==> config.mk <==
export PLATFORM = ihp-sg13g2
export DESIGN_NAME = rr_priority_arbiter
export DESIGN_NICKNAME = d
export VERILOG_FILES = /design/src/rtl/rr_priority_arbiter.sv
export SDC_FILE = /design/constraint.sdc
export NUM_CORES = 1
export LEC_CHECK = 0
export ABC_AREA = 1
export BUFFER_PORTS_ARGS = -buffer_cell sg13g2_buf_2
export CORE_AREA = 17 17 80 83
export CTS_CLUSTER_DIAMETER = 50
export CTS_CLUSTER_SIZE = 8
export DETAILED_ROUTE_END_ITERATION = 16
export DIE_AREA = 0 0 97 100
export PLACE_DENSITY = 0.66
export SETUP_SLACK_MARGIN = 0.2
export SLEW_MARGIN = 20
export SYNTH_ARGS = -nofsm -noshare
export SYNTH_HDL_FRONTEND = slang
export SYNTH_SLANG_ARGS = --single-unit
==> constraint.sdc <==
create_clock -name clk -period 1.3 [get_ports clk]
set_input_delay 0 -clock clk [delete_from_list [all_inputs] [get_ports clk]]
set_output_delay 0 -clock clk [all_outputs]
set_load 0.01 [all_outputs]
==> src/rtl/rr_priority_arbiter.sv <==
// -----------------------------------------------------------------------------
// rr_priority_arbiter
//
// Registered N-way arbiter. Issues one grant at a time, held until the owner
// releases it (done pulse or dropping its request). Two winner-selection modes:
//   mode=0  fixed priority, highest request index wins
//   mode=1  round-robin, search upward from a rotating pointer with wrap
// All outputs come straight from flops; there is always one idle bubble cycle
// between consecutive grants.
//
// Ports
//   clk        rising-edge clock
//   rst        synchronous, active-high reset (wins over every other input)
//   req        [N-1:0] request lines, req[i]=1 -> requester i wants the resource
//   mode       0 = fixed priority, 1 = round-robin (sampled only when granting)
//   done       1-cycle release strobe from the current owner (ignored in IDLE)
//   grant      [N-1:0] one-hot grant, registered
//   grant_idx  [W-1:0] binary index of the owner, 0 when no grant
//   V          1 while a grant is active (equals |grant)
// -----------------------------------------------------------------------------
module rr_priority_arbiter #(
  parameter  int N = 4,
  localparam int W = $clog2(N)
) (
  input  logic         clk,
  input  logic         rst,
  input  logic [N-1:0] req,
  input  logic         mode,
  input  logic         done,
  output logic [N-1:0] grant,
  output logic [W-1:0] grant_idx,
  output logic         V
);

  typedef enum logic {
    IDLE = 1'b0,
    BUSY = 1'b1
  } state_t;

  state_t         state;
  logic [W-1:0]   ptr;       // round-robin search start
  logic           mode_q;    // mode captured when the current grant was issued

  logic [W-1:0]   fix_idx;
  logic [W-1:0]   rr_idx;
  logic [W-1:0]   win_idx;
  logic           release_now;

  // (a + b) mod N for a < N and b < N; N need not be a power of two.
  function automatic logic [W-1:0] wrap_add(input logic [W-1:0] a,
                                            input int unsigned b);
    int unsigned s;
    s = {{(32-W){1'b0}}, a} + b;
    if (s >= 32'(N)) s = s - 32'(N);
    return s[W-1:0];
  endfunction

  // Winner selection. Both searches let a later loop iteration overwrite an
  // earlier one, so the iteration order encodes the priority.
  always_comb begin
    // NOTE: every signal driven here gets a default first so no path leaves
    // it unassigned, which would otherwise infer a latch.
    fix_idx     = '0;
    rr_idx      = '0;
    win_idx     = '0;
    release_now = 1'b0;

    // Ascending scan: the highest set index is the last one written.
    for (int i = 0; i < N; i++) begin
      if (req[i]) fix_idx = W'(i);
    end

    // Descending offset scan from ptr: the smallest offset (first request
    // found going upward from ptr, wrapping) is the last one written.
    for (int off = N - 1; off >= 0; off--) begin
      if (req[wrap_add(ptr, off)]) rr_idx = wrap_add(ptr, off);
    end

    win_idx     = mode ? rr_idx : fix_idx;
    release_now = done | ~req[grant_idx];
  end

  always_ff @(posedge clk) begin
    // NOTE: state is updated with non-blocking assignments so every flop
    // samples the pre-edge values, independent of statement order.
    if (rst) begin
      state     <= IDLE;
      grant     <= '0;
      grant_idx <= '0;
      V         <= 1'b0;
      ptr       <= '0;
      mode_q    <= 1'b0;
    end else begin
      case (state)
        IDLE: begin
          if (|req) begin
            grant     <= N'(1) << win_idx;
            grant_idx <= win_idx;
            V         <= 1'b1;
            mode_q    <= mode;
            state     <= BUSY;
          end
        end

        BUSY: begin
          // Other requests are never allowed to pre-empt the owner; only the
          // owner's done or the loss of its own request ends the grant.
          if (release_now) begin
            grant     <= '0;
            grant_idx <= '0;
            V         <= 1'b0;
            state     <= IDLE;
            if (mode_q) ptr <= wrap_add(grant_idx, 1);
          end
        end

        default: state <= IDLE;
      endcase
    end
  end

endmodule

==> results of run 1 <==
==> logic make-up after synthesis <==
kind of cell | after synthesis | synth area share, %
simple gates | 52 | 31.2
compound gates | 23 | 15.8
buf+inv | 18 | 11.9
flops | 11 | 38.5
xor+xnor | 2 | 2.07
other cells | 1 | 0.518
==> flip-flops by register name, indices dropped and copies added, names as in the netlist <==
signal     flops
grant          4
grant_idx      2
ptr            2
V              1
mode_q         1
state          1
==> report_power, final <==
part	switching, mW	internal [mW]
Combinational	0.0974	0.0753
Clock	0.0699	0.0485
Sequential	0.0164	0.490
==> worst min-delay path, delay by kind of cell <==
family	cells	cell delay [ps]
compound gates	2	120
buf+inv	1	70
==> cell type report <==
| class | instances | area [sq um] | area share [%] |
|---|---|---|---|
| repair buffers | 26 | 278 | 15.7 |
| flip-flops and latches | 11 | 544 | 30.7 |
| tie cells | 11 | 79.8 | 4.50 |
| inverters | 16 | 116 | 6.55 |
| clock inverters | 1 | 5.44 | 0.307 |
| clock buffers | 3 | 27.2 | 1.54 |
| multi-input cells | 77 | 722 | 40.7 |
==> worst min path at each step <==
stage | startpoint | to | slack, ps
floorplan | rst | grant[2] | 50
global placement | rst | grant[3] | 180
detailed placement | rst | grant[2] | 180
CTS | rst | grant_idx[1] | -10
global route | mode | mode_q | 60
finish | mode | mode_q | 60
==> cells in the final DEF (no fill, tap or decap) <==
| cell type | count |
|---|---|
| buf_8 | 2 |
| nor3_2 | 1 |
| dlygate4sd3_1 | 3 |
| nand2_2 | 9 |
| buf_1 | 5 |
| nor2_1 | 7 |
| a22oi_1 | 1 |
| tiehi | 11 |
| a21oi_1 | 11 |
| o21ai_1 | 7 |
| inv_1 | 13 |
| nor2b_2 | 1 |
| dfrbpq_1 | 8 |
| nand3_1 | 7 |
| a21oi_2 | 4 |
| buf_2 | 19 |
| nand2_1 | 21 |
| and2_2 | 1 |
| inv_2 | 2 |
| nand3b_1 | 1 |
| nor2_2 | 4 |
| inv_8 | 2 |
| xor2_1 | 2 |
| dfrbpq_2 | 3 |
==> per-stage QoR <==
| step | utilization (%) | area [sq um] |
|---|---|---|
| final | 47.0 | 1770 |
| after global routing | 47.0 | 1770 |
| after CTS | 44.1 | 1670 |
| after detailed placement | 41.3 | 1560 |
| after global placement | 41.3 | 1560 |
| after floorplan | - | 1470 |
==> timing repair <==
action                     4_1_cts  5_1_grt
gates resized for setup          4       12
hold endpoints to repair         1        3
setup buffers                    3        5
setup endpoints to repair        6        8
hold buffers                     2        1
pin swaps                        6        7
==> metal layers <==
layer   part of all wire (%)  GRT usage [%]  vias up
Metal3                    37           5.66       12
Metal4                   2.0              0        0
Metal5                     0              0        -
Metal2                    61           11.6      322
Metal1                     -              -      412
==> results list, run 1 <==
- Terminus of the critical flop-to-flop path: grant[2]
* Buffers and inverters on the worst path: 1
- Hold is met by 63.1 ps.
- Worst setup endpoint: grant[2]
* Worst reg-to-reg path cell count: 10
- After synthesis, flip-flops and latches occupy 38.5% of the total area.
* Detailed-route wire length per cell: 19.1 um
* Transition time at the pin with the least slew margin: 205 ps
- Metal2 wire length: 1680 um
* Total number of placement rows: 16
- In this run the worst hold path is classified as in2reg.
* Via-to-Cell Ratio: 5.14
- For this design, the sink count on the clock tree is 11.
* Metal3 WL post-DR: 1030 um
- The net count of the finished layout is 154.
- GRT Util Overall: 4.08%
- Traced cell by cell, the critical path runs through buf_2, xor2_1, nand2_1, nand3b_1, nand2_1, o21ai_1, nand2_2, nor2_2, nand2_2, a21oi_2.
- Area growth syn-to-layout: 26.6%
- For this run, the number of Yosys warnings is 1.
* Detailed Route WL: 2770 um
- The share of synthesized area in the top cell type comes to 38.5%.
* Initial antenna violation count: 0
* FF-to-FF Start: ptr[0]
* DRC viols: 0
- Setup repair after global routing missed its margin: true
- For the finished layout, the period the worst path requires is 1200 ps.
- Unique cell type count in the Yosys netlist: 20
- The wire-length estimate of the detail-placed layout is 2040 um.
* Maximum resistive drop on vdd: 3220 uV
- Count of buffers inserted at the top-level ports: 14
* Peak clock frequency supported by timing: 0.833 GHz
- In this run the worst path has a maximum fanout of 3.
- Total power for the finished layout comes to 0.798 mW.
- Worst path setup slack after routing: 99.9 ps
- The slowest stage of the critical path belongs to the cell dfrbpq_2.
- Share of cells above drive strength 1: 33.1%
- TNS Setup: 0 ps
* Worst max-slew margin expressed relative to the limit: 91.8%
* Power per unit of standard cell area: 450 nW/um^2
- CTS built an H-tree with a depth of 1.
- Among all flip-flop cells after synthesis, the most frequent one is dfrbpq_1.
- After filler insertion, the fill cell instance count of the layout stands at 249.
* Arr. time, crit path: 1240 ps
* Leakage: 132 nW
- Library cell with the highest instance count after synthesis: nand2_1
- Synthesis produced 107 cells.
- Register-to-register setup slack: 100 ps
- Clock-pin slew was measured on the worst setup and hold paths at 70 ps.
- The finished layout holds 145 standard cells, fillers aside.
- Die footprint: 9700 sq um
- Num ports: 15
- Leading area contributor after synthesis: dfrbpq_1
* Core Region: 3770 sq um
* Clock root buffer master: buf_2
- Pre-CTS worst setup slack: 56.3 ps
- Initial core utilization: 37.1%
- In the finished design, the share of the clock period the worst path needs comes to 92.3%.
- Counting buffers and inverters, the worst setup path is 10 cells deep.
- Final weighted congestion of routability-driven global placement: 0.482
* Worst hold path cell count: 3
- Global routing finished with a remaining overflow of 0.
- The first detailed-routing pass ran for 4 iterations.
- The clock passes through at most 2 buffers.
- Number of failing setup endpoints in the final timing report: 0
- Die X-Extent: 97 um
- The die is 100 um tall.
- Number of hold violations in the final report: 0
- Outcome: finished, final reports clean
* Required @ worst endpoint: 1340 ps
- TritonCTS built the clock tree.
- For this floorplan the total number of well-tap instances is 0.
- Post-synth top cells: nand2_1, inv_1, a21oi_1
- Counting flops and latches in the post-synthesis netlist gives 11.
- Entering global routing, the biggest net connects 9 pins.
- Top cells by area, synth: dfrbpq_1, nand2_1, a21oi_1
- A synthesized cell averages 13.1 sq um.
- Largest stage delay on the critical path: 230 ps
- STA classifies the critical path endpoint as a flip-flop.
* Crit path kind: reg2reg
- The detail route stage leaves a number of antenna-violating nets equal to 0.
- The repair_antennas step left the layout with diodes totalling 0.
* Max-fanout violation count: 0
* Post-synthesis instance area: 1400 sq um
- The number of global-route vias before repair is 734.
- The first global-routing pass estimated 4230 um of wire.
- Total count of max-transition violations in the final report: 0
- Cts bufs inserted: 3
- Via total after detailed routing: 746
* Family of cells with the greatest summed delay on the critical path: simple AND/OR/NAND/NOR gates
- STA classifies the critical path startpoint as a flip-flop.
* Clk_skew: 8.33 ps
- The later pin in the worst-skew pair is clocked with a latency of 160 ps.
* Maximum capacitance violations: 0
* Setup crit start: ptr[0]
* Count of placed standard cells including taps: 130
- After detailed routing, the Metal4 layer carries 55 um of wire.
* 1st-iter DRT viols: 61
Power figures use the tool's default switching activity.
==> inputs of run 2 (changes only) <==
--- a/config.mk
+++ b/config.mk
@@ -13,7 +13,7 @@
 export DETAILED_ROUTE_END_ITERATION = 16
 export DIE_AREA = 0 0 97 100
 export PLACE_DENSITY = 0.66
-export SETUP_SLACK_MARGIN = 0.2
+export SETUP_SLACK_MARGIN = 0.1
 export SLEW_MARGIN = 20
 export SYNTH_ARGS = -nofsm -noshare
 export SYNTH_HDL_FRONTEND = slang
==> results list, run 2 (synthesized netlist as in run 1, its figures left out) <==
- The worst path in the final design needs a cycle of 1210 ps, including I/O delays and setup.
- Clk Latency, worst-skew pair: 160 ps
* Total number of placement rows: 16
- Via-to-Cell Ratio: 5.17
- N_diodes: 0
- Num ports: 15
- Crit path capture type: flip-flop
- Register-to-register setup slack: 90 ps
- Detailed placement ended at an HPWL of 2040 um.
- After the first detailed-routing iteration, the DRC count stood at 33.
- Family of cells with the greatest summed delay on the critical path: compound AO/OA/AOI/OAI gates
- Biggest register: grant
* Maximum resistive drop on vdd: 3230 uV
- Largest stage delay on the critical path: 230 ps
- Number of hold violations in the final report: 0
* Total count of max-transition violations in the final report: 0
- Via total after detailed routing: 718
* TritonCTS clock tree: done
* Die footprint: 9700 sq um
- Nature of the critical path startpoint: flip-flop
- Peak clock frequency supported by timing: 0.829 GHz
- Detailed Route WL: 2610 um
* TNS Setup: 0 ps
- Clock root buffer master: buf_2
- Biggest regs: grant: 4 flops, grant_idx: 2 flops, ptr: 2 flops
* Leading cell types in the layout, fill and taps excluded: nand2_1, buf_2, inv_1, tiehi, a21oi_1
- Buffers placed on the I/O ports in this run total 14.
- Final weighted congestion of routability-driven global placement: 0.482
* Clk_skew: 5.08 ps
- Arr. time, crit path: 1250 ps
- Worst max-slew margin expressed relative to the limit: 91.7%
- Level count of the clock H-tree: 1
- Largest fanout on the critical path: 4
- Measured along the x axis, the die boundary spans 97 um.
- The number of buffers and inverters on the critical path is 1.
- The worst path uses 92.8% of the clock period.
- Setup violations remaining at the end of the flow were counted as 0.
- Reg clk slew, reported paths: 70 ps
- The first global-routing pass estimated 4100 um of wire.
- Once the floorplan was initialized, standard cells occupied 37.1% of the core.
- Traced cell by cell, the critical path runs through buf_8, o21ai_1, a21oi_1, o21ai_1, nand2_2, nor2_2, nand2_1, a21oi_2.
* Critical Path Most Common Cell: o21ai_1
* Deepest clock path buffer count: 2
* Aggregate global routing overflow: 0
* Standard cell with the maximum stage delay on the critical path: dfrbpq_2
- Compared with the post-synthesis result, the final layout area differs by 23.2%.
* Worst min-delay path class: in2reg
* Outcome: finished, final reports clean
- Required @ worst endpoint: 1340 ps
- Fill cells in the final layout number 253.
- The initial antenna violation count is 0.
- Core Region: 3770 sq um
- After detailed routing, the number of remaining DRC violations is 0.
- Max-fanout violation count: 0
- Leakage: 135 nW
* Most frequent standard cell in the layout excluding fill and tap cells: nand2_1
* CTS sink count: 11
- Before antenna repair, the detailed router went through 4 iterations.
* Crit path kind: reg2reg
- Total number of tap cells: 0
* Share of cells above drive strength 1: 33.1%
- Power per unit of standard cell area: 457 nW/um^2
- Die height: 100 um
- The register with the most flip-flops in the layout has 4 of them.
- GRT Util Overall: 3.96%
- Setup repair after global routing could not meet its margin everywhere.
- Final net count: 148
* Number of antenna-violating nets in the routed design: 0
- Detailed-route wire length per cell: 18.8 um
* Vias in the first global route: 720
- Across all hold checks on the routed design, the worst slack comes to 63.1 ps.
* Transition time at the pin with the least slew margin: 208 ps
- Entering global routing, the biggest net connects 9 pins.
- Across the run, the number of max-cap violations was 0.
- The number of clock buffers added by TritonCTS is 3.
-- run 2: cell count changes in the layout (fill, tap and decap cells not counted) --
| cell | delta |
|---|---|
| buf_8 | +1 |
| dlygate4sd3_1 | -2 |
| buf_1 | -3 |
| inv_2 | -1 |
| a21oi_2 | +1 |
| and2_2 | -1 |
| inv_1 | +1 |
| a21oi_1 | -1 |
| buf_2 | -2 |
| and2_1 | +1 |
-- run 2: final cells by class --
type | count | area, sq um | share of cell area [%]
multi-input combinational | 77 | 726 | 42.1
sequential | 11 | 544 | 31.5
timing repair buffer | 20 | 229 | 13.2
tie | 11 | 79.8 | 4.63
clock inverter | 1 | 5.44 | 0.315
inverter | 16 | 114 | 6.62
clock buffer | 3 | 27.2 | 1.58
-- run 2: routing by layer --
layer | track usage (%) | share of wire (%) | vias up | wire (um)
Metal2 | 11.0 | 60 | 307 | 1570
Metal5 | 0 | 0 | - | 0
Metal4 | 0 | 1.3 | 0 | 35
Metal3 | 5.62 | 38 | 12 | 1000
Metal1 | - | - | 399 | -
-- run 2: path summary, 6_finish.rpt --
check        startpoint        to  cells past startpoint
min                mode    mode_q                      3
max reg2reg      ptr[0]  grant[2]                      8
min reg2reg      mode_q    mode_q                      2
max              ptr[0]  grant[2]                      8
-- run 2: through the flow --
| stage | total power, mW | setup WS, ps | cells | util, % | cell area, sq um |
|---|---|---|---|---|---|
| floorplan | 0.612 | 256 | 117 | - | 1470 |
| global placement | 0.651 | 79.1 | 130 | 41.3 | 1560 |
| detailed placement | 0.653 | 56.3 | 130 | 41.3 | 1560 |
| CTS | 0.774 | 103 | 138 | 43.3 | 1630 |
| global route | 0.832 | 45.3 | 139 | 45.7 | 1730 |
| finish | 0.788 | 93.3 | 139 | 45.7 | 1730 |
-- run 2: worst reg2reg max path: stages, from the launching register on --
cell      delay [ps]
dfrbpq_2         230
buf_8             90
o21ai_1          190
a21oi_1          110
o21ai_1          160
nand2_2           80
nor2_2            80
nand2_1           80
a21oi_2           60
-- run 2: power by group --
group	internal (mW)	switching, mW	total (mW)
Sequential	0.490	0.0175	0.508
Combinational	0.0707	0.0939	0.165
Clock	0.0484	0.0673	0.116
-- run 2: timing repair --
item	4_1_cts	5_1_grt
hold buffers	1	0
pin swaps	1	6
endpoints found under the hold margin	1	0
gates resized for setup	1	15
setup endpoints to repair	6	7
setup buffers	3	1
